### src/rtl/i2c_cmd_seq.sv
// Command sequencer in front of the i2cm master: buffers host transactions in a
// small FIFO, issues them one at a time and returns one response per command.
module i2c_cmd_seq #(
    parameter int FIFO_DEPTH = 4,
    parameter int ACK_WAIT   = 16,
    parameter int TIMEOUT    = 4096
) (
    input  logic                          clk,
    input  logic                          rst,
    input  logic                          cmd_valid,
    output logic                          cmd_ready,
    input  logic [6:0]                    cmd_addr,
    input  logic                          cmd_rw,
    input  logic [7:0]                    cmd_wdata,
    output logic                          rsp_valid,
    output logic [7:0]                    rsp_rdata,
    output logic                          rsp_err,
    output logic                          m_enable,
    output logic [6:0]                    m_addr,
    output logic                          m_rw,
    output logic [7:0]                    m_data_in,
    input  logic [7:0]                    m_data_out,
    input  logic                          m_ready,
    output logic                          busy,
    output logic [$clog2(FIFO_DEPTH):0]   fifo_level
);
    localparam int AW   = $clog2(FIFO_DEPTH);
    localparam int CMAX = (TIMEOUT > ACK_WAIT) ? TIMEOUT : ACK_WAIT;
    localparam int CW   = $clog2(CMAX);
    localparam logic [CW-1:0] ACK_LAST = CW'(ACK_WAIT - 1);
    localparam logic [CW-1:0] TO_LAST  = CW'(TIMEOUT - 1);

    typedef enum logic [1:0] {
        S_IDLE,
        S_ISSUE,
        S_WAIT_DONE,
        S_RESP
    } state_t;

    state_t          state_q;
    logic [CW-1:0]   cnt_q;
    logic [15:0]     mem_q [FIFO_DEPTH];
    logic [AW:0]     wr_ptr_q, rd_ptr_q;
    logic [AW:0]     wr_ptr_d, rd_ptr_d;
    logic            empty, full, push, pop;
    logic [15:0]     head;

    // The extra MSB of each pointer tells a full FIFO from an empty one.
    assign empty      = (wr_ptr_q == rd_ptr_q);
    assign full       = (wr_ptr_q[AW] != rd_ptr_q[AW]) &&
                        (wr_ptr_q[AW-1:0] == rd_ptr_q[AW-1:0]);
    assign cmd_ready  = !full;
    assign push       = cmd_valid && !full;
    assign pop        = (state_q == S_IDLE) && !empty && m_ready;
    assign fifo_level = wr_ptr_q - rd_ptr_q;
    assign head       = mem_q[rd_ptr_q[AW-1:0]];
    assign busy       = (state_q != S_IDLE);

    always_comb begin
        wr_ptr_d = wr_ptr_q;
        rd_ptr_d = rd_ptr_q;
        if (push) wr_ptr_d = wr_ptr_q + (AW+1)'(1);
        if (pop)  rd_ptr_d = rd_ptr_q + (AW+1)'(1);
    end

    always_ff @(posedge clk or posedge rst) begin
        if (rst) begin
            wr_ptr_q <= '0;
            rd_ptr_q <= '0;
        end else begin
            wr_ptr_q <= wr_ptr_d;
            rd_ptr_q <= rd_ptr_d;
        end
    end

    always_ff @(posedge clk) begin
        if (push) mem_q[wr_ptr_q[AW-1:0]] <= {cmd_rw, cmd_addr, cmd_wdata};
    end

    always_ff @(posedge clk or posedge rst) begin
        if (rst) begin
            state_q   <= S_IDLE;
            cnt_q     <= '0;
            m_enable  <= 1'b0;
            m_addr    <= 7'h00;
            m_rw      <= 1'b0;
            m_data_in <= 8'h00;
            rsp_valid <= 1'b0;
            rsp_rdata <= 8'h00;
            rsp_err   <= 1'b0;
        end else begin
            case (state_q)
                S_IDLE: begin
                    if (pop) begin
                        state_q   <= S_ISSUE;
                        m_rw      <= head[15];
                        m_addr    <= head[14:8];
                        m_data_in <= head[7:0];
                        m_enable  <= 1'b1;
                        cnt_q     <= '0;
                    end
                end
                S_ISSUE: begin
                    if (!m_ready) begin
                        state_q  <= S_WAIT_DONE;
                        m_enable <= 1'b0;
                        cnt_q    <= '0;
                    end else if (cnt_q == ACK_LAST) begin
                        state_q   <= S_RESP;
                        m_enable  <= 1'b0;
                        rsp_valid <= 1'b1;
                        rsp_err   <= 1'b1;
                        rsp_rdata <= 8'h00;
                    end else begin
                        cnt_q <= cnt_q + CW'(1);
                    end
                end
                S_WAIT_DONE: begin
                    // A ready seen on the last allowed cycle still counts as success.
                    if (m_ready) begin
                        state_q   <= S_RESP;
                        rsp_valid <= 1'b1;
                        rsp_err   <= 1'b0;
                        rsp_rdata <= m_rw ? m_data_out : 8'h00;
                    end else if (cnt_q == TO_LAST) begin
                        state_q   <= S_RESP;
                        rsp_valid <= 1'b1;
                        rsp_err   <= 1'b1;
                        rsp_rdata <= 8'h00;
                    end else begin
                        cnt_q <= cnt_q + CW'(1);
                    end
                end
                S_RESP: begin
                    state_q   <= S_IDLE;
                    rsp_valid <= 1'b0;
                    rsp_err   <= 1'b0;
                    rsp_rdata <= 8'h00;
                end
                default: state_q <= S_IDLE;
            endcase
        end
    end
endmodule

### config.mk
export PLATFORM = asap7
export DESIGN_NAME = i2c_cmd_seq
export DESIGN_NICKNAME = d
export VERILOG_FILES = /design/src/rtl/i2c_cmd_seq.sv
export SDC_FILE = /design/constraint.sdc
export NUM_CORES = 1
export LEC_CHECK = 0
export BUFFER_PORTS_ARGS = -buffer_cell BUFx4_ASAP7_75t_R
export CORE_UTILIZATION = 59
export CORNER = WC
export CTS_CLUSTER_DIAMETER = 40
export CTS_CLUSTER_SIZE = 25
export DETAILED_ROUTE_END_ITERATION = 6
export PLACE_DENSITY = 0.91
export SYNTH_ARGS = -nofsm -noshare
export SYNTH_HDL_FRONTEND = slang
export SYNTH_SLANG_ARGS = --single-unit
### constraint.sdc
# times in ps, capacitances in fF
create_clock -name clk -period 620 [get_ports clk]
set_input_delay 124 -clock clk [delete_from_list [all_inputs] [get_ports clk]]
set_output_delay 124 -clock clk [all_outputs]
set_load 1 [all_outputs]
# Yosys cells after proc, flatten, opt, wreduce, memory -nomap -nowiden
# Memory sizes are Yosys's and may differ from the RTL's. A register that Yosys moved wholly into a read port is not among the register bits.
# Index checks and enable logic that the tools add are counted.
# W data, S select, Z words.
dict set report totals {
  ff_bits 31
  ramBits 64
  input_bits 28
  out_inout_bits 32
  elab_cells 76
  memories 1
}
dict set report classes {
  add_sub_neg 4
  eq_ne 16
  n_mux 31
  reduce_logical 16
}
# memory words word_bits read_ports rd_clocked_by_memory_dff wr line_no
set mem_list {}
lappend mem_list {mem_q 4 16 1 1 1 42} ;# logic [15:0] mem_q [FIFO_DEPTH];
# cell count
set op_table {}
lappend op_table {{$mux W12} 5}
lappend op_table {{$mux W8} 5}
lappend op_table {{$pmux W12 S3} 1}
lappend op_table {{$pmux W8 S3} 1}
lappend op_table {{$add A12 B1 Y12 const B} 1}
lappend op_table {{$eq A12 B12 Y1 const B} 1}
lappend op_table {{$eq A12 B4 Y1 const B} 1}
lappend op_table {{$mux W1} 10}
lappend op_table {{$mux W2} 5}
lappend op_table {{$ne A2 B2 Y1 const B} 5}
lappend op_table {{$ne A3 B3 Y1 const B} 3}
lappend op_table {{$pmux W2 S4} 1}
lappend op_table {{$add A3 B1 Y3 const B} 2}
lappend op_table {{$pmux W1 S3} 2}
lappend op_table {{$reduce_and A3 Y1} 2}
lappend op_table {{$reduce_bool A3 Y1} 2}
lappend op_table {{$reduce_and A5 Y1} 1}
lappend op_table {{$eq A2 B2 Y1 const B} 2}
lappend op_table {{$logic_and A1 B1 Y1} 4}
lappend op_table {{$reduce_and A4 Y1} 1}
lappend op_table {{$reduce_bool A2 Y1} 2}
lappend op_table {{$eq A3 B3 Y1} 1}
lappend op_table {{$sub A3 B3 Y3} 1}
lappend op_table {{$eq A2 B1 Y1 const B} 1}
lappend op_table {{other kinds (6)} 7}

# Logic depth before layout (Yosys ltp)
# Gate-level depths: netlist (run 1).
dict set report logic_depth {
  depth_word 6
  mapped_depth 7
  ltp_nobuf 5
}

# Worst setup path after synthesis (run 1)
# No wires, ideal clock.
dict set report synth_path {
  path_type {reg2reg}
  start {register cnt_q[4]}
  end {register cnt_q[9]}
  setup_ps 42.3
  arrival_time_ps 461.2
  required_time_ps 577.7
  setup_slack_ps 116.5
  path_stages_with_launch 7
  path_buffers 1
  period_less_slack_ps 503.5
  cell_sequence {DFFASRHQNx1 -> OR5x1 -> OR4x1 -> OA211x2 -> BUFx6f -> OA211x2 -> OAI22x1}
}
dict set report synth_via {
  elab_chain_cells 4
  word_cells_on_any_way 11
  classes_between {add/sub: 1; eq/ne: 4; mux: 5; reduce/logical: 1}
}
# element line_no
set synth_rtl {}
lappend synth_rtl {{start: declaration} 41} ;# logic [CW-1:0] cnt_q;
lappend synth_rtl {{start signal: assignment} 115} ;# cnt_q <= cnt_q + CW'(1);
lappend synth_rtl {{start signal: assignment} 131} ;# cnt_q <= cnt_q + CW'(1);
lappend synth_rtl {{$add A12 B1 Y12} {115, 131}}
lappend synth_rtl {{$mux W12, on equally long branches} {125, 108}}
lappend synth_rtl {{$mux W12, on equally long branches} {120, 104}}
lappend synth_rtl {{$pmux W12 S3} 92} ;# case (state_q)
# Several ways; a longest one is shown, not always the timed one. The select of a mux whose other input is x is not followed.
# A chain may end at the register's enable or synchronous reset.

# Final worst setup path (run 1)
dict set report layout_path {
  start {register rd_ptr_q[0]}
  end {output port fifo_level[2]}
}
dict set report layout_via {
  elab_chain_cells 1
}
# element line_no
set layout_rtl {}
lappend layout_rtl {{start: declaration} 43} ;# logic [AW:0] wr_ptr_q, rd_ptr_q;
lappend layout_rtl {{start signal: assignment} 72} ;# rd_ptr_q <= rd_ptr_d;
lappend layout_rtl {{$sub A3 B3 Y3} 55} ;# assign fifo_level = wr_ptr_q - rd_ptr_q;
lappend layout_rtl {{end: declaration} 25} ;# output logic [$clog2(FIFO_DEPTH):0] fifo_level
# Every way passes these cells.

==> results.toml, run 1 <==
[worst_setup_path]
cp_data_arrival_time_ps = 446
cp_max_fo = 7
cp_data_required_time_ps = 496
cp.depth = 5
end_kind = "output pin"
r2r_start = "cnt_q[1]"
critPathLaunchType = "flip-flop"
ff2ff_path_depth = 5
slowest_delay_ps = 135
rr_endpoint = "cnt_q[4]"
cp_cell_sequence = "INVx1, NAND2x1, FAx1, XNOR2x2, BUFx4"
crit_buf_inv = 2
slowest_stage = "DFFASRHQNx1"
critical-path-top-delay-family = "flip-flops"
criticalPathCategory = "reg -> out"
critPathCapture = "fifo_level[2]"
cp-startpoint = "rd_ptr_q[0]"
rrSetupSlack_ps = 69

[clocking]
clockBufferDepth = 2
clkTransAtPathRegs_ps = 46
cts_setup_buffers = 0
cts_sinks = 111
clockRootBuffer = "BUFx4"
cts_tree = "done"
cts_inserted_buffers = 9
hold_buffers = 0
htree_levels = 3
ctsResizeCount = 0
clk_latency_ps = 99

[floorplan]
initial_core_util_pct = 61.03
die_height_um = 13.40
ios = 60
rows = 41
dieArea_um2 = 179.4
die_w_um = 13.40
core_area_um2 = 125.5

[placed_design]
portBuffers = 59
dp_slack_ps = 73.56
hpwl_um = 959
routabilityCongestion = 0.5528

[detailed_routing]
wirelength_um = 1365
num_vias = 5189
avgViaCountPerCell = 7.031
dr.pass1.iters = 4
ant_nets = 0
avgRoutedWirePerCell_um = 1.850
route.detailed.drc = 0
drt-initial-drc-count = 168

[timing]
rsz0062_at_grt = "no"
hold_violations = 0
hold_slack_ps = 60.95
finalMaxSlewViolations = 0
fin_ws_ps = 50.01
setup_tns_ps = 0
period_share_pct = 91.93
slew_headroom_pct = 28.57
setup_viol = 0
period_minus_slack_ps = 570.0
max_freq_mhz = 1754
worst_pin_slew_ps = 228.6
clock_skew_ps = 7.822

[global_routing]
grt_pass1_vias = 4861
grt-ovfl-total = 0
grt_pass1_wl_um = 2225
grt_max_degree = 67
track_usage_pct = 9.587

[job]
max_cap_violations = 0

[power_and_ir_drop]
p_per_area_nw_per_um2 = 9882
ir_drop_mv = 3.574
power.total_w = 0.0008620
p_leak_nw = 865.0

[finish]
register_area_um2 = 36.48
mostFrequentLayoutCells = "NAND2x1, INVx1, BUFx4"
fillers = 614
final_common_cell = "NAND2x1"
antenna_cells = 0
areaGrowthSynthToFinish_pct = 13.85
drive_gt1_share_pct = 28.05
multi_input_area_um2 = 34.42
num-nets-final = 680

[logic_synthesis]
ys_seq_elements = 111
yosysSeqAreaShare_pct = 47.61
synth_area_um2 = 76.62
postSynthCellCount = 555
syn_area_per_cell_um2 = 0.1381
synthArstFlopShare_pct = 42.34
ys_types = 31
ys.warnings.count = 1
synth_ff_type = "DFFHQNx1"

[worst_hold_path]
hold_class = "in -> reg"

[status]
outcome = "finished, final reports clean"
==> registers in the layout, summed over array words and instances (netlist names) <==
signal	cells
m_data_in	8
m_enable	1
m_addr	7
state_q	2
m_rw	1
rsp_valid	1
rsp_err	1
rsp_rdata	8
wr_ptr_q	3
cnt_q	12
rd_ptr_q	3
mem_q	64
==> worst reg2reg max path, delay by kind of cell (launching register included) <==
family,cells,stage delay (ps)
AND/OR/NAND/NOR,3,277
AO/OA/AOI/OAI,2,138
flip-flops,1,133
==> report_power, final <==
part	total [W]	internal (W)	switching, W
Clock	0.0000829	0.0000320	0.0000509
Combinational	0.000433	0.000234	0.000198
Sequential	0.000346	0.000292	0.0000538
==> through the flow <==
stage | std cells | utilization (%) | area [µm²]
floorplan | 601 | - | 78.63
global placement | 722 | 68.22 | 85.64
detailed placement | 722 | 68.22 | 85.64
CTS | 738 | 69.49 | 87.23
global route | 738 | 69.49 | 87.23
finish | 738 | 69.49 | 87.23
==> how the worst min path moves through the flow <==
stage                  startpoint           end  slack (ps)  depth (start not counted)
floorplan             mem_q[2][0]   mem_q[2][0]          74                          1
global placement      mem_q[2][7]   mem_q[2][7]          76                          1
detailed placement    mem_q[2][2]   mem_q[2][2]          77                          1
CTS                 m_data_out[6]  rsp_rdata[6]          59                          2
global route        m_data_out[1]  rsp_rdata[1]          51                          2
finish              m_data_out[5]  rsp_rdata[5]          61                          2
==> metal layers <==
| layer | up-vias | track usage (%) | wire length [µm] |
|---|---|---|---|
| M7 | - | 0 | 0 |
| M6 | 0 | 0 | 0 |
| M5 | 0 | 2.958 | 38 |
| M4 | 40 | 2.853 | 154 |
| M3 | 366 | 19.87 | 693 |
| M2 | 2794 | 21.22 | 478 |
| M1 | 1989 | - | - |
==> cells by family after synthesis <==
group / count (synthesis) / synth area share, %
xor+xnor: 10 / 2.093
compound gates: 154 / 22.23
flops: 111 / 47.61
fa+ha+maj: 1 / 0.2664
other cells: 1 / 0.05709
simple gates: 172 / 20.34
buf+inv: 106 / 7.402
==> synthesized netlist by cell type (2+ instances only) <==
library cell  count  area, µm²
AND3x1            9     0.7873
OA21x2           33      3.368
BUFx2            32      2.333
AO21x1           37      3.237
AND4x1            4     0.4082
OA211x2          43      5.016
DFFASRHQNx1      47      17.82
OR3x1            23      2.012
OAI21x1          21      2.449
NAND2x1          79      6.911
XOR2x2            6     0.9623
OR4x1             7     0.7144
NAND3x1           3     0.4811
NOR2x1           36      3.149
OR5x1             2     0.2333
AO22x1            8      1.050
OAI22x1           8      1.166
DFFHQNx1         64      18.66
AND2x2            6     0.5249
INVx1            73      3.193
XNOR2x2           4     0.6415
==> layout make-up <==
class	count	area share, %
Tap cell	82	2.741
Sequential cell	111	41.82
Multi-Input combinational cell	337	39.46
Timing Repair Buffer	72	8.123
Clock inverter	3	0.2340
Inverter	73	3.677
Tie cell	47	2.357
Clock buffer	13	1.588
Power figures use the tool's default switching activity.
==> run 2: changes to the inputs <==
--- a/config.mk
+++ b/config.mk
@@ -11,6 +11,7 @@
 export CTS_CLUSTER_DIAMETER = 40
 export CTS_CLUSTER_SIZE = 25
 export DETAILED_ROUTE_END_ITERATION = 6
+export GPL_TIMING_DRIVEN = 0
 export PLACE_DENSITY = 0.91
 export SYNTH_ARGS = -nofsm -noshare
 export SYNTH_HDL_FRONTEND = slang
==> run 2 against run 1 <==
Against the previous run:
- non-clock buffer count grew 22
- die area stayed put
- combinational power increased by 4%
- via count increased by 3.6%
- first-iteration DRC count decreased by 4.8%
- cell area grew 3.3%
- clock skew increased by 1.1 ps
- critical path depth is the same
- sequential power barely moved
- worst hold slack lost 22 ps
- critical path type unchanged
- largest cell class unchanged
- register-to-register slack better by 11 ps
- maximum frequency is 1.0% lower
==> results.toml, run 2 (synthesized netlist as in run 1, its figures left out) <==
[finish]
final_common_cell = "NAND2x1"
mostFrequentLayoutCells = "NAND2x1, INVx1, BUFx4"
register_area_um2 = 36.48
largest_reg_flops = 64
antenna_cells = 0
design_area_um2 = 90.13
multi_input_area_um2 = 34.42
num-nets-final = 702
fillers = 582
areaGrowthSynthToFinish_pct = 17.64
finalNonFillerCells = 760
drive_gt1_share_pct = 30.53

[timing]
setup_viol = 0
hold_violations = 0
worst_pin_slew_ps = 154.2
finalMaxSlewViolations = 0
period_minus_slack_ps = 575.9
slew_headroom_pct = 51.81
period_share_pct = 92.89
setup_tns_ps = 0
hold_slack_ps = 38.75
rsz0062_at_grt = "no"
max_freq_mhz = 1736
clock_skew_ps = 8.967

[worst_setup_path]
ff2ff_path_depth = 6
crit_buf_inv = 2
critPathLaunchType = "flip-flop"
cp.depth = 5
end_kind = "output pin"
cp_data_arrival_time_ps = 452
critical-path-top-delay-family = "flip-flops"
rr_endpoint = "cnt_q[9]"
cp_data_required_time_ps = 496
rrSetupSlack_ps = 81
r2r_start = "cnt_q[4]"
cp_max_fo = 17
slowest_stage = "DFFASRHQNx1"
criticalPathCategory = "reg -> out"
cp_cell_sequence = "INVx2, NAND2x1, FAx1, XNOR2x2, BUFx4"
slowest_delay_ps = 114

[power_and_ir_drop]
clkPwrFrac_pct = 12.0
p_per_area_nw_per_um2 = 10040
comb_power_share_pct = 49.9
sequentialPowerShare_pct = 38.1
p_sw_share_pct = 35.23
cell_internal_pwr_w = 0.0005853
ir_drop_mv = 2.826
p_leak_nw = 918.8
p_sw_w = 0.0003189
power.total_w = 0.0009051

[detailed_routing]
drt-initial-drc-count = 160
avgViaCountPerCell = 7.074
route.detailed.drc = 0
wirelength_um = 1479
avgRoutedWirePerCell_um = 1.946
ant_nets = 0
dr.pass1.iters = 4
num_vias = 5376

[status]
outcome = "finished, final reports clean"

[clocking]
clkTransAtPathRegs_ps = 51
cts_inserted_buffers = 9
clockRootBuffer = "BUFx4"
cts_tree = "done"
cts_sinks = 111
htree_levels = 3
hold_buffers = 0
clockBufferDepth = 2
clk_latency_ps = 102

[placed_design]
routabilityCongestion = 0.5527
dp_cells = 744
portBuffers = 59
placed_area_um2 = 87.58
hpwl_um = 1090

[job]
max_cap_violations = 0

[global_routing]
grt_pass1_vias = 5076
grt-ovfl-total = 0
grt_max_degree = 21
track_usage_pct = 10.44
grt_pass1_wl_um = 2409

[floorplan]
die_height_um = 13.40
ios = 60
die_w_um = 13.40
core_area_um2 = 125.5
dieArea_um2 = 179.4
rows = 41
initial_core_util_pct = 61.03

[worst_hold_path]
hold_class = "in -> async"
## run 2: cell types whose count changed in the layout (fill, tap and decap cells not counted), sizes merged
cell     before  now
BUF          85  105
CKINVDC       0    1
INV          76   77
## run 2: what timing repair did
| item | 4_1_cts | 5_1_grt |
|---|---|---|
| pin swaps | 0 | 0 |
| gates cloned | 0 | 0 |
| gates resized for setup | 1 | 0 |
| setup buffers | 0 | 1 |
| setup endpoints to repair | 2 | 2 |
## run 2: worst max path at each step
stage,startpoint,to
final,rd_ptr_q[0],fifo_level[2]
after CTS,rd_ptr_q[0],fifo_level[2]
after detailed placement,cnt_q[4],cnt_q[9]
after global placement,cnt_q[4],cnt_q[9]
after global routing,rd_ptr_q[0],fifo_level[2]
after floorplan,cnt_q[4],cnt_q[9]
## run 2: area by class of cell
cell class | instances | share of cell area (%)
buffer | 32 | 2.669
clock buffer | 11 | 1.990
clock inverter | 5 | 0.8250
inverter | 73 | 3.575
multi-input combinational | 337 | 38.19
sequential | 111 | 40.47
tap | 82 | 2.653
tie | 47 | 2.281
timing repair buffer | 62 | 7.344
## run 2: per-stage QoR
| stage | util, % | setup WS [ps] |
|---|---|---|
| 6_report | 71.80 | 44.10 |
| 5_1_grt | 71.80 | 25.15 |
| 4_1_cts | 71.80 | 3.823 |
| 3_5_place_dp | 69.77 | 83.97 |
| 3_3_place_gp | 69.34 | 92.10 |
| 2_1_floorplan | - | 116.5 |
## run 2: per-layer routing
layer | routed length [µm] | GRT usage (%) | vias up
M5 | 45 | 3.447 | 0
M3 | 732 | 21.06 | 399
M7 | 0 | 0 | -
M1 | - | - | 2034
M4 | 177 | 2.497 | 44
M6 | 0 | 0 | 0
M2 | 522 | 24.19 | 2899
## run 2: power groups by stage
stage               registers (W)  clock network [W]  logic [W]
finish                   0.000345           0.000109   0.000451
global route             0.000350           0.000115   0.000473
CTS                      0.000345           0.000109   0.000452
detailed placement       0.000352                  0   0.000449
global placement         0.000350                  0   0.000441
floorplan                0.000345                  0   0.000353
## run 2: worst register-to-register path, stage delays in order (launching register included)
cell         delay (ps)
DFFASRHQNx1         137
OR5x1               112
OR4x1                66
OA211x2              71
BUFx6f               41
OA211x2              61
OAI22x1              23
==> run 3: changes to the inputs <==
--- a/config.mk
+++ b/config.mk
@@ -5,14 +5,16 @@
 export SDC_FILE = /design/constraint.sdc
 export NUM_CORES = 1
 export LEC_CHECK = 0
+export ABC_AREA = 1
 export BUFFER_PORTS_ARGS = -buffer_cell BUFx4_ASAP7_75t_R
-export CORE_UTILIZATION = 59
+export CORE_UTILIZATION = 60
 export CORNER = WC
 export CTS_CLUSTER_DIAMETER = 40
 export CTS_CLUSTER_SIZE = 25
 export DETAILED_ROUTE_END_ITERATION = 6
 export GPL_TIMING_DRIVEN = 0
-export PLACE_DENSITY = 0.91
+export PLACE_DENSITY = 0.92
 export SYNTH_ARGS = -nofsm -noshare
 export SYNTH_HDL_FRONTEND = slang
 export SYNTH_SLANG_ARGS = --single-unit
+export TNS_END_PERCENT = 100
==> run 3 against run 2 <==
Against the previous run:
- maximum frequency fell by 3.2%
- utilization grew 0.60 points
- worst hold slack better by 12 ps
- die area is 7.5% higher
- largest cell class is now multi-input combinational cells
==> results.toml, run 3 <==
[timing]
clock_skew_ps = 8.822
period_minus_slack_ps = 595.1
hold_slack_ps = 50.65
hold_violations = 0
fin_ws_ps = 24.87
setup_tns_ps = 0
rsz0062_at_grt = "no"
max_freq_mhz = 1680
worst_pin_slew_ps = 157.4
finalMaxSlewViolations = 0
slew_headroom_pct = 50.80
period_share_pct = 95.99
setup_viol = 0

[worst_setup_path]
cp_data_required_time_ps = 496
criticalPathCategory = "reg -> out"
r2r_start = "cnt_q[0]"
cp-startpoint = "rd_ptr_q[0]"
cp_max_fo = 10
cp_data_arrival_time_ps = 471
end_kind = "output pin"
critPathLaunchType = "flip-flop"

[job]
max_cap_violations = 0

[power_and_ir_drop]
sequentialPowerShare_pct = 35.3
comb_power_share_pct = 52.1
p_per_area_nw_per_um2 = 9637
clkPwrFrac_pct = 12.6
p_leak_nw = 1039
ir_drop_mv = 4.515
p_sw_share_pct = 39.90
cell_internal_pwr_w = 0.0005746
p_sw_w = 0.0003823

[finish]
mostFrequentLayoutCells = "OAI21x1, NAND2x1, INVx1"
finalNonFillerCells = 853
largest_reg_flops = 64
fillers = 668
areaGrowthSynthToFinish_pct = 17.19
num-nets-final = 791
drive_gt1_share_pct = 21.51
antenna_cells = 0
final_common_cell = "OAI21x1"
post-route-util_pct = 72.40

[floorplan]
initial_core_util_pct = 61.78
die_height_um = 13.89
core_area_um2 = 137.3
rows = 43
die_w_um = 13.89
dieArea_um2 = 192.9
ios = 60

[placed_design]
hpwl_um = 1226
dp_slack_ps = -20.05
dp_cells = 831
portBuffers = 59
routabilityCongestion = 0.5673

[logic_synthesis]
postSynthCellCount = 638
yosysSeqAreaShare_pct = 43.00
ys_seq_elements = 111
synth_ff_type = "DFFHQNx1"
synth_area_leader_cell = "DFFHQNx1"
synth_top_area_share_pct = 22.00
ys.warnings.count = 1
syn_area_per_cell_um2 = 0.1330
synthArstFlopShare_pct = 42.34
yosysMostFrequentCell = "OAI21x1"
synth_common_cells = "OAI21x1, INVx1, NAND2x1"
synth_area_um2 = 84.83
ys_types = 30
synth_area_leaders = "DFFHQNx1, DFFASRHQNx1, OAI21x1, NAND2x1, INVx1"

[global_routing]
track_usage_pct = 10.66
grt_max_degree = 20
grt_pass1_wl_um = 2648
grt-ovfl-total = 0
grt_pass1_vias = 5447

[detailed_routing]
num_vias = 5811
dr.pass1.iters = 4
route.detailed.drc = 0
wirelength_um = 1631
drt-initial-drc-count = 72
ant_nets = 0
avgRoutedWirePerCell_um = 1.912
avgViaCountPerCell = 6.812

[clocking]
htree_levels = 3
clockBufferDepth = 2
clockRootBuffer = "BUFx4"
cts_sinks = 111
hold_buffers = 0
cts_tree = "done"
cts_inserted_buffers = 9
clkTransAtPathRegs_ps = 48
clk_latency_ps = 101

[worst_hold_path]
hold_class = "in -> async"

[status]
outcome = "finished, final reports clean"
run 3: cell count changes in the layout (fill, tap and decap cells not counted), moves of 8 or more:
cell     change
OAI21x1    +107
OA211x2     -43
INVx1       +38
NAND2x1     +30
OR3x1       -20
AO32x1      +16
AO21x1      -15
OA21x2      -13
AO22x1       -8
run 3: worst max-delay path: stages (launching register included):
cell and delay [ps]:
DFFASRHQNx1 102, BUFx6f 45, INVx2 27, BUFx6f 32, NAND2x1 16, FAx1 39
XNOR2x2 68, BUFx4 40
run 3: through the flow:
step | total power [W] | instance area, µm²
after CTS | 0.0009509 | 98.88
after global routing | 0.0009900 | 99.41
after detailed placement | 0.0008326 | 95.82
after global placement | 0.0008206 | 95.37
after floorplan | 0.0007226 | 86.84
final | 0.0009579 | 99.41
run 3: kinds of logic (layout without fill, tap and decap cells):
logic type / Yosys count / in the layout / share of synthesized area, %
AO/OA/AOI/OAI: 200 / 200 / 26.81
XOR/XNOR: 12 / 12 / 2.269
adder cells (fa/ha/maj): 1 / 1 / 0.2406
buffers and inverters: 149 / 232 / 9.677
flip-flops: 111 / 111 / 43.00
other: 1 / 47 / 0.05156
AND/OR/NAND/NOR: 164 / 164 / 17.94
run 3: final cells by class:
| class | count | area [µm²] | share of cell area, % |
|---|---|---|---|
| Buffer | 36 | 3.499 | 3.520 |
| Sequential cell | 111 | 36.48 | 36.70 |
| Timing Repair Buffer | 68 | 6.969 | 7.011 |
| Tie cell | 47 | 2.056 | 2.068 |
| Multi-Input combinational cell | 377 | 40.10 | 40.33 |
| Tap cell | 86 | 2.508 | 2.523 |
| Clock inverter | 2 | 0.4374 | 0.4400 |
| Inverter | 112 | 4.943 | 4.972 |
| Clock buffer | 14 | 2.420 | 2.435 |
run 3: worst paths after layout:
| kind | to | slack (ps) | cells after the start |
|---|---|---|---|
| hold reg to reg | mem_q[1][4] | 79 | 1 |
| hold / removal | m_addr[1] | 51 | 2 |
| max in group asynchronous | m_data_in[2] | 451 | 3 |
| min in group clk | rsp_rdata[1] | 56 | 3 |
| setup / recovery | fifo_level[2] | 25 | 7 |
| setup reg to reg | cnt_q[2] | 106 | 8 |
run 3: power groups by stage:
stage	clock network (W)	registers [W]	logic [W]
6_report	0.000120	0.000338	0.000499
5_1_grt	0.000125	0.000343	0.000521
4_1_cts	0.000121	0.000339	0.000492
3_5_place_dp	0	0.000346	0.000487
3_3_place_gp	0	0.000344	0.000477
2_1_floorplan	0	0.000339	0.000384
run 3: layer usage:
metal	global-route usage, %	wire (µm)	vias to the layer above
M1	-	-	2221
M3	22.67	850	355
M7	0	0	-
M2	23.71	583	3197
M5	2.226	34	0
M4	3.262	162	38
M6	0	0	0
run 3: timing repair:
action                     4_1_cts  5_1_grt
gates resized for setup         12        3
setup buffers                    1        6
cloned                           0        0
hold endpoints to repair         0        0
setup endpoints to repair        2        2
